`src/rtl/fir_cfg_seq_pkg.sv`:
```
// Shared types for the FIR configuration sequencer:
// state encoding, control-word and tap-load bundles.
package fir_cfg_seq_pkg;

  localparam int MAX_TAPS_DEF = 16;
  localparam int DATA_W_DEF   = 16;
  localparam int MODE_W_DEF   = 2;
  localparam int SHIFT_W_DEF  = 5;
  localparam int NUM_W_DEF    = $clog2(MAX_TAPS_DEF + 1);
  localparam int DRAIN_CYC    = 8;

  typedef enum logic [2:0] {
    IDLE,
    FLUSH,
    DRAIN,
    CONFIG,
    LOAD,
    RUN
  } state_e;

  typedef struct packed {
    logic                   flush;
    logic [MODE_W_DEF-1:0]  mode;
    logic [SHIFT_W_DEF-1:0] shift;
    logic [NUM_W_DEF-1:0]   num;
  } cont_word_t;

  typedef struct packed {
    logic                  valid;
    logic [DATA_W_DEF-1:0] data;
  } tap_load_t;

endpackage

```
`src/rtl/fir_cfg_seq_if.sv`:
```
// Handshake bundle between the sequencer, its
// requester, the coefficient source and the tile chain.
interface fir_cfg_seq_if #(
  parameter int MAX_TAPS = fir_cfg_seq_pkg::MAX_TAPS_DEF,
  parameter int DATA_W   = fir_cfg_seq_pkg::DATA_W_DEF,
  parameter int MODE_W   = fir_cfg_seq_pkg::MODE_W_DEF,
  parameter int SHIFT_W  = fir_cfg_seq_pkg::SHIFT_W_DEF,
  parameter int NUM_W    = $clog2(MAX_TAPS + 1)
);

  logic               cfg_valid;
  logic               cfg_ready;
  logic [MODE_W-1:0]  cfg_mode;
  logic [SHIFT_W-1:0] cfg_shift;
  logic [NUM_W-1:0]   cfg_num;
  logic               tap_valid;
  logic               tap_ready;
  logic [DATA_W-1:0]  tap_data;
  logic               cont_valid;
  logic               cont_flush;
  logic [MODE_W-1:0]  cont_mode;
  logic [SHIFT_W-1:0] cont_shift;
  logic [NUM_W-1:0]   cont_num;
  logic               tap_load_valid;
  logic [DATA_W-1:0]  tap_load_data;
  logic               chain_ready;
  logic               smp_in_valid;
  logic               smp_in_ready;
  logic [DATA_W-1:0]  smp_in_data;
  logic               smp_out_valid;
  logic [DATA_W-1:0]  smp_out_data;
  logic               busy;
  logic               cfg_err;

  modport master (
    output cfg_valid, cfg_mode, cfg_shift, cfg_num,
    output tap_valid, tap_data, chain_ready,
    output smp_in_valid, smp_in_data,
    input  cfg_ready, tap_ready, smp_in_ready,
    input  cont_valid, cont_flush, cont_mode,
    input  cont_shift, cont_num,
    input  tap_load_valid, tap_load_data,
    input  smp_out_valid, smp_out_data,
    input  busy, cfg_err
  );

  modport slave (
    input  cfg_valid, cfg_mode, cfg_shift, cfg_num,
    input  tap_valid, tap_data, chain_ready,
    input  smp_in_valid, smp_in_data,
    output cfg_ready, tap_ready, smp_in_ready,
    output cont_valid, cont_flush, cont_mode,
    output cont_shift, cont_num,
    output tap_load_valid, tap_load_data,
    output smp_out_valid, smp_out_data,
    output busy, cfg_err
  );

endinterface

```
`src/rtl/fir_cfg_seq_cnt.sv`:
```
// Loadable up-counter; done_o flags that the count
// has reached the limit captured at load time.
module fir_cfg_seq_cnt #(
  parameter int W = 4
) (
  input  logic         clk,
  input  logic         rst,
  input  logic         load_i,
  input  logic         inc_i,
  input  logic [W-1:0] lim_i,
  output logic         done_o
);

  logic [W-1:0] cnt_q;
  logic [W-1:0] lim_q;

  always_ff @(posedge clk or posedge rst) begin
    if (rst) begin
      cnt_q <= '0;
      lim_q <= '0;
    end else if (load_i) begin
      cnt_q <= '0;
      lim_q <= lim_i;
    end else if (inc_i) begin
      cnt_q <= cnt_q + 1'b1;
    end
  end

  assign done_o = (cnt_q == lim_q);

endmodule

```
`src/rtl/fir_cfg_seq.sv`:
```
// Configuration sequencer: flushes the tile chain, waits
// for it to drain, issues the control word and streams taps.
module fir_cfg_seq
  import fir_cfg_seq_pkg::*;
#(
  parameter int MAX_TAPS = MAX_TAPS_DEF,
  parameter int DATA_W   = DATA_W_DEF,
  parameter int MODE_W   = MODE_W_DEF,
  parameter int SHIFT_W  = SHIFT_W_DEF,
  parameter int NUM_W    = $clog2(MAX_TAPS + 1)
) (
  input logic          clk,
  input logic          rst,
  fir_cfg_seq_if.slave bus
);

  localparam int CNT_W = (NUM_W > 4) ? NUM_W : 4;
  localparam logic [NUM_W-1:0] MAX_N = NUM_W'(MAX_TAPS);

  state_e             state_q, state_d;
  logic [MODE_W-1:0]  mode_q, mode_d;
  logic [SHIFT_W-1:0] shift_q, shift_d;
  logic [NUM_W-1:0]   num_q, num_d;
  logic               err_q, err_d;
  logic               tl_vld_q;
  logic [DATA_W-1:0]  tl_dat_q;
  logic               so_vld_q;
  logic [DATA_W-1:0]  so_dat_q;

  logic             cfg_rdy, cfg_acc, cfg_ok;
  logic             tap_acc, smp_rdy, smp_acc;
  logic             cnt_load, cnt_inc, cnt_done;
  logic [CNT_W-1:0] cnt_lim;

  assign cfg_rdy = (state_q == IDLE) || (state_q == RUN);
  assign cfg_acc = bus.cfg_valid && cfg_rdy;
  assign cfg_ok  = (bus.cfg_num <= MAX_N);
  assign tap_acc = bus.tap_valid && (state_q == LOAD);
  assign smp_rdy = (state_q == RUN) && bus.chain_ready;
  assign smp_acc = bus.smp_in_valid && smp_rdy;

  fir_cfg_seq_cnt #(
    .W(CNT_W)
  ) u_cnt (
    .clk   (clk),
    .rst   (rst),
    .load_i(cnt_load),
    .inc_i (cnt_inc),
    .lim_i (cnt_lim),
    .done_o(cnt_done)
  );

  always_comb begin
    state_d  = state_q;
    mode_d   = mode_q;
    shift_d  = shift_q;
    num_d    = num_q;
    err_d    = 1'b0;
    cnt_load = 1'b0;
    cnt_inc  = 1'b0;
    cnt_lim  = '0;
    unique case (state_q)
      IDLE, RUN: begin
        if (cfg_acc && cfg_ok) begin
          mode_d  = bus.cfg_mode;
          shift_d = bus.cfg_shift;
          num_d   = bus.cfg_num;
          state_d = FLUSH;
        end else if (cfg_acc) begin
          err_d = 1'b1;
        end
      end
      FLUSH: begin
        cnt_load = 1'b1;
        cnt_lim  = CNT_W'(DRAIN_CYC - 1);
        state_d  = DRAIN;
      end
      DRAIN: begin
        cnt_inc = !cnt_done;
        // Tap count is armed here so LOAD starts from zero.
        if (cnt_done && bus.chain_ready) begin
          cnt_load = 1'b1;
          cnt_lim  = CNT_W'(num_q) - CNT_W'(1);
          state_d  = CONFIG;
        end
      end
      CONFIG: begin
        state_d = (num_q != '0) ? LOAD : RUN;
      end
      LOAD: begin
        if (tap_acc) begin
          cnt_inc = 1'b1;
          if (cnt_done) state_d = RUN;
        end
      end
      default: state_d = IDLE;
    endcase
  end

  always_ff @(posedge clk or posedge rst) begin
    if (rst) begin
      state_q  <= IDLE;
      mode_q   <= '0;
      shift_q  <= '0;
      num_q    <= '0;
      err_q    <= 1'b0;
      tl_vld_q <= 1'b0;
      tl_dat_q <= '0;
      so_vld_q <= 1'b0;
      so_dat_q <= '0;
    end else begin
      state_q  <= state_d;
      mode_q   <= mode_d;
      shift_q  <= shift_d;
      num_q    <= num_d;
      err_q    <= err_d;
      tl_vld_q <= tap_acc;
      tl_dat_q <= tap_acc ? bus.tap_data : '0;
      so_vld_q <= smp_acc;
      so_dat_q <= smp_acc ? bus.smp_in_data : '0;
    end
  end

  assign bus.cfg_ready      = cfg_rdy && !rst;
  assign bus.tap_ready      = (state_q == LOAD);
  assign bus.smp_in_ready   = smp_rdy;
  assign bus.cont_valid     = (state_q == FLUSH) || (state_q == CONFIG);
  assign bus.cont_flush     = (state_q == FLUSH);
  assign bus.cont_mode      = (state_q == CONFIG) ? mode_q : '0;
  assign bus.cont_shift     = (state_q == CONFIG) ? shift_q : '0;
  assign bus.cont_num       = (state_q == CONFIG) ? num_q : '0;
  assign bus.tap_load_valid = tl_vld_q;
  assign bus.tap_load_data  = tl_dat_q;
  assign bus.smp_out_valid  = so_vld_q;
  assign bus.smp_out_data   = so_dat_q;
  assign bus.busy           = !cfg_rdy;
  assign bus.cfg_err        = err_q;

endmodule

```
`src/flat_wrapper.sv`:
```
// flat-port wrapper written by rule: the top's interface ports become plain ports
module fir_cfg_seq_flat import fir_cfg_seq_pkg::*;
#(
  parameter int MAX_TAPS = MAX_TAPS_DEF,
  parameter int DATA_W   = DATA_W_DEF,
  parameter int MODE_W   = MODE_W_DEF,
  parameter int SHIFT_W  = SHIFT_W_DEF,
  parameter int NUM_W    = $clog2(MAX_TAPS + 1)
)
  (clk, rst, bus_cfg_valid, bus_cfg_mode, bus_cfg_shift, bus_cfg_num, bus_tap_valid, bus_tap_data, bus_chain_ready, bus_smp_in_valid, bus_smp_in_data, bus_cfg_ready, bus_tap_ready, bus_smp_in_ready, bus_cont_valid, bus_cont_flush, bus_cont_mode, bus_cont_shift, bus_cont_num, bus_tap_load_valid, bus_tap_load_data, bus_smp_out_valid, bus_smp_out_data, bus_busy, bus_cfg_err);
  fir_cfg_seq_if #(.MAX_TAPS(MAX_TAPS), .DATA_W(DATA_W), .MODE_W(MODE_W), .SHIFT_W(SHIFT_W), .NUM_W(NUM_W)) bus_i ();
  input logic clk;
  input logic rst;
  input wire logic [$bits(bus_i.cfg_valid)-1:0] bus_cfg_valid;
  input wire logic [$bits(bus_i.cfg_mode)-1:0] bus_cfg_mode;
  input wire logic [$bits(bus_i.cfg_shift)-1:0] bus_cfg_shift;
  input wire logic [$bits(bus_i.cfg_num)-1:0] bus_cfg_num;
  input wire logic [$bits(bus_i.tap_valid)-1:0] bus_tap_valid;
  input wire logic [$bits(bus_i.tap_data)-1:0] bus_tap_data;
  input wire logic [$bits(bus_i.chain_ready)-1:0] bus_chain_ready;
  input wire logic [$bits(bus_i.smp_in_valid)-1:0] bus_smp_in_valid;
  input wire logic [$bits(bus_i.smp_in_data)-1:0] bus_smp_in_data;
  output wire logic [$bits(bus_i.cfg_ready)-1:0] bus_cfg_ready;
  output wire logic [$bits(bus_i.tap_ready)-1:0] bus_tap_ready;
  output wire logic [$bits(bus_i.smp_in_ready)-1:0] bus_smp_in_ready;
  output wire logic [$bits(bus_i.cont_valid)-1:0] bus_cont_valid;
  output wire logic [$bits(bus_i.cont_flush)-1:0] bus_cont_flush;
  output wire logic [$bits(bus_i.cont_mode)-1:0] bus_cont_mode;
  output wire logic [$bits(bus_i.cont_shift)-1:0] bus_cont_shift;
  output wire logic [$bits(bus_i.cont_num)-1:0] bus_cont_num;
  output wire logic [$bits(bus_i.tap_load_valid)-1:0] bus_tap_load_valid;
  output wire logic [$bits(bus_i.tap_load_data)-1:0] bus_tap_load_data;
  output wire logic [$bits(bus_i.smp_out_valid)-1:0] bus_smp_out_valid;
  output wire logic [$bits(bus_i.smp_out_data)-1:0] bus_smp_out_data;
  output wire logic [$bits(bus_i.busy)-1:0] bus_busy;
  output wire logic [$bits(bus_i.cfg_err)-1:0] bus_cfg_err;
  assign bus_i.cfg_valid = bus_cfg_valid;
  assign bus_i.cfg_mode = bus_cfg_mode;
  assign bus_i.cfg_shift = bus_cfg_shift;
  assign bus_i.cfg_num = bus_cfg_num;
  assign bus_i.tap_valid = bus_tap_valid;
  assign bus_i.tap_data = bus_tap_data;
  assign bus_i.chain_ready = bus_chain_ready;
  assign bus_i.smp_in_valid = bus_smp_in_valid;
  assign bus_i.smp_in_data = bus_smp_in_data;
  assign bus_cfg_ready = bus_i.cfg_ready;
  assign bus_tap_ready = bus_i.tap_ready;
  assign bus_smp_in_ready = bus_i.smp_in_ready;
  assign bus_cont_valid = bus_i.cont_valid;
  assign bus_cont_flush = bus_i.cont_flush;
  assign bus_cont_mode = bus_i.cont_mode;
  assign bus_cont_shift = bus_i.cont_shift;
  assign bus_cont_num = bus_i.cont_num;
  assign bus_tap_load_valid = bus_i.tap_load_valid;
  assign bus_tap_load_data = bus_i.tap_load_data;
  assign bus_smp_out_valid = bus_i.smp_out_valid;
  assign bus_smp_out_data = bus_i.smp_out_data;
  assign bus_busy = bus_i.busy;
  assign bus_cfg_err = bus_i.cfg_err;
  fir_cfg_seq #(.MAX_TAPS(MAX_TAPS), .DATA_W(DATA_W), .MODE_W(MODE_W), .SHIFT_W(SHIFT_W), .NUM_W(NUM_W)) u_core (.clk(clk), .rst(rst), .bus(bus_i));
endmodule
```
`config.mk`:
```
export PLATFORM = ihp-sg13g2
export DESIGN_NAME = fir_cfg_seq_flat
export DESIGN_NICKNAME = d
export VERILOG_FILES = /design/src/rtl/fir_cfg_seq_pkg.sv /design/src/rtl/fir_cfg_seq_if.sv /design/src/rtl/fir_cfg_seq_cnt.sv /design/src/rtl/fir_cfg_seq.sv /design/src/flat_wrapper.sv
export SDC_FILE = /design/constraint.sdc
export NUM_CORES = 1
export LEC_CHECK = 0
export ABC_AREA = 0
export BUFFER_PORTS_ARGS = -buffer_cell sg13g2_buf_4
export CORE_ASPECT_RATIO = 0.8
export CORE_MARGIN = 35
export CORE_UTILIZATION = 50
export DETAILED_ROUTE_END_ITERATION = 6
export GPL_TIMING_DRIVEN = 0
export PLACE_DENSITY = 0.89
export SETUP_SLACK_MARGIN = 0.3
export SYNTH_ARGS = -nofsm -noshare
export SYNTH_HDL_FRONTEND = slang
export SYNTH_SLANG_ARGS = --single-unit
export TNS_END_PERCENT = 10
```
`constraint.sdc`:
```
create_clock -name clk -period 1.56 [get_ports clk]
set_input_delay 0.156 -clock clk [delete_from_list [all_inputs] [get_ports clk]]
set_output_delay 0.156 -clock clk [all_outputs]
set_load 0.01 [all_outputs]
```
==> flow_metrics.py, run 1 <==
metrics = {
    "final_layout": {
        "layout_commonest_cell": "buf_4",
        "final_cell_area_um2": 7726,
        "layout_common_cells": "105 x buf_4, 58 x dfrbpq_1, 47 x and2_1",
        "layout-drive-gt1-share_pct": 36.38,
        "finalNetCount": 474,
        "antenna_cells": 0,
        "area_growth_pct": 61.59,
    },
    "pwr": {
        "clock_power_share_pct": 22.3,
        "sw_frac_of_total_pct": 24.85,
        "power_frac_seq_pct": 48.6,
        "pwr-share-comb_pct": 29.1,
        "irDropWorstVdd_mv": 10.82,
        "p_leak_uw": 0.1841,
        "p_int_uw": 4238,
        "p_switching_uw": 1402,
        "p_per_area_nw_per_um2": 730.0,
    },
    "yosys": {
        "ys_ff_latch": 60,
        "synth_fp_nets": 286,
        "netlist_area_um2": 4781,
        "yosysWarnings": 1,
        "synth.distinct_cells": 30,
        "synth_area_per_cell_um2": 20.26,
        "yosysSeqAreaShare_pct": 61.48,
        "postSynthCellCount": 236,
    },
    "floorplanning": {
        "die_w_um": 179.3,
        "tapCellCount": 0,
        "die_h_um": 157.5,
        "dieArea_um2": 28240,
        "row_count": 22,
        "ios": 103,
        "start_util_pct": 52.76,
        "core_um2": 9061,
    },
    "route": {
        "vias": 2557,
        "drc_errors": 0,
        "wire_per_inst_um": 37.05,
        "dr.pass1.iters": 4,
        "wl_mm": 15.78,
        "via_per_inst": 6.002,
        "ant_nets": 0,
        "drtIter0Drc": 261,
    },
    "hold_path": {
        "worstHoldPathCells": 2,
        "holdCritStartpoint": "bus_cfg_shift[2]",
        "hold_path_end": "u_core.shift_q[2]",
        "holdCritPathClass": "in2reg",
    },
    "cts": {
        "clock-root-buffer": "buf_4",
        "htree_num_levels": 4,
        "cts_num_sinks": 60,
        "cts_tree": "built",
        "cts_buffers": 17,
        "clk_path_buf_depth": 2,
        "clk_latency_ns": 0.33,
        "clk_pin_slew_worst_paths_ns": 0.03,
    },
    "timing": {
        "period_needed_ns": 1.366,
        "setup_viol": 0,
        "skew_ns": 0.003559,
        "rsz0062_at_grt": "true",
        "tightest_slew_ns": 0.2758,
        "tns_ns": 0,
        "slew_violations": 0,
        "hold_slack_ns": 0.01976,
        "slew_headroom_pct": 89.00,
        "fin_ws_ns": 0.1936,
        "drv_fanout": 1,
        "finalHoldViolations": 0,
        "min_period_over_period_pct": 87.59,
        "fmax_ghz": 0.7319,
    },
    "global_route": {
        "grt_usage_pct": 7.013,
        "antenna_found_initial": 0,
        "grt_pass1_wl_mm": 20.99,
        "overflow": 0,
        "first_global_vias": 2504,
        "grt_max_degree": 17,
    },
    "worst_setup_path": {
        "max_stage_delay_ns": 0.19,
        "rrSetupSlack_ns": 0.19,
        "slowest_stage": "dfrbpq_2",
        "path_cells": "buf_8 > buf_1 > nand2b_2 > nor2_2 > nand4_1 > buf_4 > buf_2 > nor3_1 > o21ai_1",
        "worst_setup_path_start_kind": "register",
        "crit_family": "simple AND/OR/NAND/NOR gates",
        "path_depth": 9,
        "worstSetupPathType": "reg2reg",
        "worstRegToRegCells": 9,
        "reg2reg_to": "u_core.u_cnt.lim_q[2]",
        "crit_required_ns": 1.77,
        "critPathMaxFanout": 8,
        "reg2reg_from": "u_core.state_q[0]",
        "worst_setup_path_end_kind": "register",
        "cp_data_arrival_time_ns": 1.58,
        "path_buf_inv": 4,
    },
    "placed_design": {
        "hpwl_mm": 9.946,
        "dp_slack_ns": 0.004772,
        "portBuffers": 102,
        "place_area_um2": 6394,
        "gp_congestion": 0.5980,
    },
    "job": {
        "maxCapViolCount": 0,
    },
    "outcome": {
        "violations": "fanout limit",
        "outcome": "complete, but fails checks",
    },
}
==> cell usage after synthesis <==
master | number | share of area [%]
a22oi_1 | 1 | 0.23
buf_2 | 1 | 0.19
buf_1 | 1 | 0.15
inv_1 | 12 | 1.4
a21o_1 | 3 | 0.80
nand2_2 | 1 | 0.23
dfrbpq_1 | 60 | 61
nor3_1 | 9 | 1.7
nor2_2 | 2 | 0.46
or2_1 | 1 | 0.19
a221oi_1 | 1 | 0.30
nand2_1 | 11 | 1.7
mux2_1 | 14 | 5.3
buf_8 | 4 | 2.0
buf_4 | 3 | 0.91
nor4_1 | 3 | 0.68
nand4_1 | 5 | 1.1
o21ai_1 | 7 | 1.3
and3_1 | 3 | 0.80
nor3_2 | 2 | 0.68
inv_2 | 1 | 0.15
xnor2_1 | 8 | 2.4
and2_1 | 49 | 9.3
nor2_1 | 2 | 0.30
nor2b_1 | 6 | 1.1
nor2b_2 | 1 | 0.27
nand3_1 | 9 | 1.7
or3_1 | 1 | 0.27
a21oi_1 | 9 | 1.7
nand2b_1 | 6 | 1.1
==> cells by family after synthesis <==
kind of cell | synth area share, %
xor gates and xnor gates | 2.429
and+or+nand+nor | 21.67
DFF | 61.48
AOI/OAI and AO/OA | 4.364
muxes | 5.313
buffers and inverters | 4.744
==> repair_timing <==
| action | CTS | global route |
|---|---|---|
| endpoints found under the hold margin | 34 | 4 |
| setup endpoints to repair | 59 | 54 |
| hold buffers | 34 | 4 |
| setup buffers | 6 | 5 |
| resized for setup | 17 | 20 |
| pin swaps | 0 | 2 |
==> final cells by class <==
| class | instances | area, um^2 |
|---|---|---|
| clock inverter | 4 | 21.77 |
| sequential | 60 | 2943 |
| inverter | 13 | 76.20 |
| timing repair buffer | 169 | 2471 |
| buffer | 9 | 194.1 |
| multi-input combinational | 154 | 1628 |
| clock buffer | 17 | 391.9 |
| fill | 252 | 1335 |
==> through the flow <==
step | utilization [%] | std cells | power (uW)
after global routing | 85.26 | 426 | 5857
after detailed placement | 70.56 | 356 | 4068
after global placement | 69.12 | 338 | 3978
after CTS | 82.78 | 417 | 5453
final | 85.26 | 426 | 5640
after floorplan | - | 236 | 3553
==> power by group through the flow <==
stage,Clock (uW),Sequential [uW],Combinational (uW)
after floorplan,0,2710,847
after global placement,0,2740,1230
after detailed placement,0,2740,1330
after CTS,1240,2730,1480
after global routing,1330,2770,1750
final,1260,2740,1640
==> sequential cells by signal (all words and copies together), names as in the netlist <==
name / count
u_core.shift_q: 5
u_core.mode_q: 2
u_core.bus.cfg_err: 1
u_core.bus.smp_out_data: 16
u_core.state_q: 3
u_core.bus.tap_load_data: 16
u_core.num_q: 5
u_core.bus.tap_load_valid: 1
u_core.bus.smp_out_valid: 1
u_core.u_cnt.cnt_q: 5
u_core.u_cnt.lim_q: 5
==> per-layer routing <==
layer	share of wire (%)	up-vias	track usage (%)	wire length (um)
Metal4	5.5	2	0.1742	869
Metal5	0.0063	-	0	1
Metal2	51	1214	17.41	8050
Metal3	43	133	11.15	6862
Metal1	-	1208	-	-
==> worst max path at each step <==
stage | startpoint | endpoint | slack (ns)
2_1_floorplan | u_core.state_q[2] | u_core.bus.smp_out_data[10] | 0.53
5_1_grt | u_core.state_q[0] | u_core.u_cnt.lim_q[2] | 0.12
3_3_place_gp | u_core.state_q[0] | bus_cont_num[0] | 0.40
4_1_cts | u_core.u_cnt.cnt_q[1] | u_core.u_cnt.lim_q[0] | 0.17
6_report | u_core.state_q[0] | u_core.u_cnt.lim_q[2] | 0.19
3_5_place_dp | u_core.state_q[2] | u_core.bus.tap_load_data[0] | 0.005
(Power assumes the default switching activity.)
==> inputs of run 2 (changes only) <==
--- a/config.mk
+++ b/config.mk
@@ -12,6 +12,7 @@
 export CORE_UTILIZATION = 50
 export DETAILED_ROUTE_END_ITERATION = 6
 export GPL_TIMING_DRIVEN = 0
+export HOLD_SLACK_MARGIN = 0.15
 export PLACE_DENSITY = 0.89
 export SETUP_SLACK_MARGIN = 0.3
 export SYNTH_ARGS = -nofsm -noshare
==> flow_metrics.py, run 2 (same netlist as run 1, synthesis figures left out) <==
metrics = {
    "floorplanning": {
        "tapCellCount": 0,
        "dieArea_um2": 28240,
        "die_h_um": 157.5,
        "row_count": 22,
        "ios": 103,
        "start_util_pct": 52.76,
        "die_w_um": 179.3,
        "core_um2": 9061,
    },
    "route": {
        "drtIter0Drc": 204,
        "via_per_inst": 5.751,
        "wire_per_inst_um": 35.45,
        "metal3_length_mm": 6.586,
        "wl_mm": 15.49,
        "dr.pass1.iters": 4,
        "vias": 2513,
        "wl_metal4_um": 561,
        "wl_metal2_mm": 8.343,
        "ant_nets": 0,
        "drc_errors": 0,
    },
    "cts": {
        "cts_buffers": 17,
        "cts_num_sinks": 60,
        "clock-root-buffer": "buf_4",
        "cts_tree": "built",
        "htree_num_levels": 4,
        "clk_pin_slew_worst_paths_ns": 0.03,
        "clk_latency_ns": 0.33,
        "clk_path_buf_depth": 2,
    },
    "timing": {
        "slew_violations": 0,
        "fin_ws_ns": 0.2099,
        "min_period_over_period_pct": 86.54,
        "rsz0062_at_grt": "true",
        "finalHoldViolations": 0,
        "tightest_slew_ns": 0.2508,
        "setup_viol": 0,
        "slew_headroom_pct": 90.00,
        "tns_ns": 0,
        "fmax_ghz": 0.7407,
        "drv_fanout": 1,
        "skew_ns": 0.004606,
        "period_needed_ns": 1.350,
    },
    "worst_setup_path": {
        "worst_setup_path_start_kind": "register",
        "worst_setup_path_end_kind": "output pin",
        "critPathMaxFanout": 8,
        "worstSetupPathType": "reg2out",
        "crit_required_ns": 1.40,
        "cp_data_arrival_time_ns": 1.19,
    },
    "placed_design": {
        "hpwl_mm": 9.946,
        "dp_slack_ns": 0.004772,
        "place_area_um2": 6394,
        "portBuffers": 102,
        "gp_congestion": 0.5980,
    },
    "pwr": {
        "power.total_uw": 5611,
        "irDropWorstVdd_mv": 13.59,
        "p_leak_uw": 0.1788,
        "p_per_area_nw_per_um2": 716.0,
    },
    "outcome": {
        "outcome": "complete, but fails checks",
        "violations": "fanout limit",
    },
    "hold_path": {
        "holdCritPathClass": "in2async",
    },
    "global_route": {
        "overflow": 0,
        "grt_max_degree": 17,
        "antenna_found_initial": 0,
        "grt_usage_pct": 7.353,
        "first_global_vias": 2603,
        "grt_pass1_wl_mm": 21.97,
    },
    "final_layout": {
        "layout_common_cells": "107 x buf_4, 58 x dfrbpq_1, 48 x dlygate4sd3_1",
        "area_growth_pct": 63.91,
        "antenna_cells": 0,
        "layout-drive-gt1-share_pct": 35.24,
        "layout_commonest_cell": "buf_4",
        "n_fill_cell": 249,
        "post-route-util_pct": 86.48,
        "finalNetCount": 485,
        "final_cell_area_um2": 7836,
    },
    "job": {
        "maxCapViolCount": 0,
    },
}
[run 2: changes by cell type in the layout (fill, tap and decap cells not counted)]
cell and delta:
nor2_1 -1, buf_1 +4, nor2b_2 +1, dlygate4sd3_1 +10
nor2_2 +1, nor2b_1 -1, buf_8 -5, buf_4 +2
[run 2: worst max-delay path, cell delays in order (launching register included)]
cell	delay (ns)
dfrbpq_2	0.20
buf_8	0.08
nor2b_2	0.12
and2_2	0.13
buf_8	0.08
buf_16	0.07
and2_1	0.11
buf_8	0.08
[run 2: layer usage]
metal / track usage, % / share of wire (%)
Metal5: 0 / 0.013
Metal4: 0.2851 / 3.6
Metal3: 10.92 / 43
Metal2: 19.13 / 54
[run 2: final timing paths]
check / startpoint / slack [ns] / cells past startpoint / end
setup / recovery: u_core.state_q[0] / 0.21 / 7 / bus_cont_num[3]
hold / removal: rst / 0.23 / 3 / u_core.u_cnt.lim_q[3]
setup reg to reg: u_core.state_q[2] / 0.21 / 9 / u_core.mode_q[1]
hold reg to reg: u_core.shift_q[2] / 0.32 / 1 / u_core.shift_q[2]
max in group asynchronous: rst / 0.94 / 4 / u_core.bus.smp_out_data[10]
min in group clk: u_core.shift_q[2] / 0.32 / 1 / u_core.shift_q[2]
[run 2: repair_timing]
item / in CTS / in global routing
pin swaps: 0 / 4
hold endpoints to repair: 48 / 0
setup buffers: 6 / 6
hold buffers: 48 / 0
resized for setup: 17 / 15
endpoints found under the setup margin: 59 / 57
[run 2: layout make-up]
cell class                 count  area (um^2)  share of cell area (%)
sequential                    60         2943                   37.56
timing repair buffer         180         2598                   33.16
multi-input combinational    154         1635                   20.86
clock buffer                  17        391.9                   5.001
buffer                         9        170.6                   2.176
inverter                      13        76.20                  0.9724
clock inverter                 4        21.77                  0.2778
[run 2: power breakdown]
group	switching (uW)	internal [uW]
logic	717	894
clock network	473	779
registers	200	2550
total	1390	4220
[run 2: stage by stage]
step	hold WS, ns	std cells
2_1_floorplan	0.2425	236
3_3_place_gp	0.2864	338
3_5_place_dp	0.2924	356
4_1_cts	0.2229	431
5_1_grt	0.2318	437
6_report	0.2341	437
==> inputs of run 3 (changes only) <==
--- a/config.mk
+++ b/config.mk
@@ -7,9 +7,11 @@
 export LEC_CHECK = 0
 export ABC_AREA = 0
 export BUFFER_PORTS_ARGS = -buffer_cell sg13g2_buf_4
+export CELL_PAD_IN_SITES_DETAIL_PLACEMENT = 0
+export CELL_PAD_IN_SITES_GLOBAL_PLACEMENT = 1
 export CORE_ASPECT_RATIO = 0.8
 export CORE_MARGIN = 35
-export CORE_UTILIZATION = 50
+export CORE_UTILIZATION = 40
 export DETAILED_ROUTE_END_ITERATION = 6
 export GPL_TIMING_DRIVEN = 0
 export HOLD_SLACK_MARGIN = 0.15
==> flow_metrics.py, run 3 (same netlist as run 1, synthesis figures left out) <==
metrics = {
    "timing": {
        "drv_fanout": 1,
        "setup_viol": 0,
        "period_needed_ns": 1.328,
        "min_period_over_period_pct": 85.15,
        "tightest_slew_ns": 0.2471,
        "hold_slack_ns": 0.1793,
        "slew_headroom_pct": 90.14,
        "rsz0062_at_grt": "true",
        "skew_ns": 0.004160,
        "slew_violations": 0,
        "fmax_ghz": 0.7528,
        "finalHoldViolations": 0,
    },
    "worst_setup_path": {
        "slowest_stage": "dfrbpq_2",
        "critPathMaxFanout": 8,
        "worst_setup_path_end_kind": "output pin",
        "worstSetupPathType": "reg2out",
        "cp_data_arrival_time_ns": 1.17,
        "crit_required_ns": 1.40,
        "path_common_cell": "buf_8",
        "max_stage_delay_ns": 0.20,
        "rrSetupSlack_ns": 0.29,
        "worst_setup_path_start_kind": "register",
        "path_cells": "buf_8 > nor2b_2 > and2_2 > buf_8 > buf_16 > and2_1 > buf_4",
    },
    "placed_design": {
        "gp_congestion": 0.5724,
        "portBuffers": 102,
        "hpwl_mm": 9.853,
        "place_inst": 358,
    },
    "pwr": {
        "sw_frac_of_total_pct": 23.51,
        "clock_power_share_pct": 21.9,
        "irDropWorstVdd_mv": 7.309,
        "p_int_uw": 4274,
        "pwr-share-comb_pct": 29.1,
        "p_switching_uw": 1313,
        "p_per_area_nw_per_um2": 706.8,
        "p_leak_uw": 0.3154,
        "power_frac_seq_pct": 49.0,
    },
    "floorplanning": {
        "ios": 103,
        "dieArea_um2": 32250,
        "core_um2": 11520,
        "start_util_pct": 41.50,
        "die_h_um": 167.8,
        "die_w_um": 192.2,
        "tapCellCount": 0,
        "row_count": 25,
    },
    "global_route": {
        "overflow": 0,
        "grt_max_degree": 17,
        "grt_pass1_wl_mm": 19.46,
        "antenna_found_initial": 0,
        "first_global_vias": 2482,
        "grt_usage_pct": 5.576,
    },
    "route": {
        "drtIter0Drc": 71,
        "wl_mm": 13.67,
        "via_per_inst": 5.354,
        "dr.pass1.iters": 4,
        "drc_errors": 0,
        "vias": 2345,
        "ant_nets": 0,
        "wire_per_inst_um": 31.21,
    },
    "job": {
        "maxCapViolCount": 0,
    },
    "cts": {
        "clock-root-buffer": "buf_4",
        "clk_path_buf_depth": 2,
        "clk_latency_ns": 0.33,
        "cts_tree": "built",
        "htree_num_levels": 4,
        "cts_buffers": 17,
        "cts_num_sinks": 60,
        "clk_pin_slew_worst_paths_ns": 0.03,
    },
    "final_layout": {
        "antenna_cells": 0,
        "layout_common_cells": "106 x buf_4, 56 x dfrbpq_1, 49 x dlygate4sd3_1",
        "finalNetCount": 486,
        "layout.cells.non_filler": 438,
        "register_area_um2": 2947,
        "layout_commonest_cell": "buf_4",
        "layout-drive-gt1-share_pct": 35.39,
        "area_growth_pct": 65.35,
        "n_fill_cell": 501,
        "multi_input_area_um2": 1631,
    },
    "outcome": {
        "outcome": "complete, but fails checks",
        "violations": "fanout limit",
    },
    "hold_path": {
        "holdCritPathClass": "in2async",
    },
}
-- run 3: worst paths after layout --
check	from	end	cells after the start
min in group clk	u_core.u_cnt.lim_q[3]	u_core.u_cnt.lim_q[3]	2
max in group asynchronous	rst	u_core.num_q[3]	5
min reg2reg	u_core.u_cnt.lim_q[3]	u_core.u_cnt.lim_q[3]	2
max reg2reg	u_core.state_q[0]	u_core.num_q[2]	9
max	u_core.state_q[0]	bus_cont_num[0]	7
min	rst	u_core.state_q[0]	3
-- run 3: cell type report --
cell class | count | share of cell area (%)
clock buffers | 17 | 4.958
clock inverters | 4 | 0.2754
repair buffers | 181 | 33.56
multi-input cells | 154 | 20.63
inverters | 13 | 0.9640
plain buffers | 9 | 2.341
flip-flops and latches | 60 | 37.27
-- run 3: timing repair --
action | 4_1_cts | 5_1_grt
setup buffers | 6 | 4
hold endpoints to repair | 49 | 0
hold buffers | 49 | 0
setup endpoints to repair | 59 | 54
pin swaps | 1 | 2
gates resized for setup | 25 | 14
-- run 3: worst max-delay path: cells and delay by family (launching register included) --
family                 cells  cell delay (ns)
AND/OR/NAND/NOR            3             0.33
flip-flops                 1             0.20
buffers and inverters      4             0.32
-- run 3: power by group through the flow --
stage	clock (uW)	combinational, uW	sequential [uW]
2_1_floorplan	0	847	2710
3_3_place_gp	0	1250	2750
3_5_place_dp	0	1330	2750
4_1_cts	1230	1540	2730
5_1_grt	1310	1750	2770
6_report	1220	1620	2740
-- run 3: metrics by stage --
stage                     instance area, um^2  total power, uW  util [%]  TNS (ns)  setup WS (ns)
after global placement                   6263             3998     54.36         0         0.3778
after detailed placement                 6408             4071     55.62  -0.02149      -0.008442
after floorplan                          4783             3553         -         0         0.5326
after CTS                                7795             5506     67.65         0         0.2342
after global routing                     7905             5826     68.61         0         0.1689
final                                    7905             5588     68.61         0         0.2316
-- run 3: metal layers --
metal	GRT usage, %	vias up	wire length (um)
Metal5	0	-	0
Metal4	0	0	175
Metal3	8.919	33	6135
Metal2	13.85	1083	7361
Metal1	-	1229	-
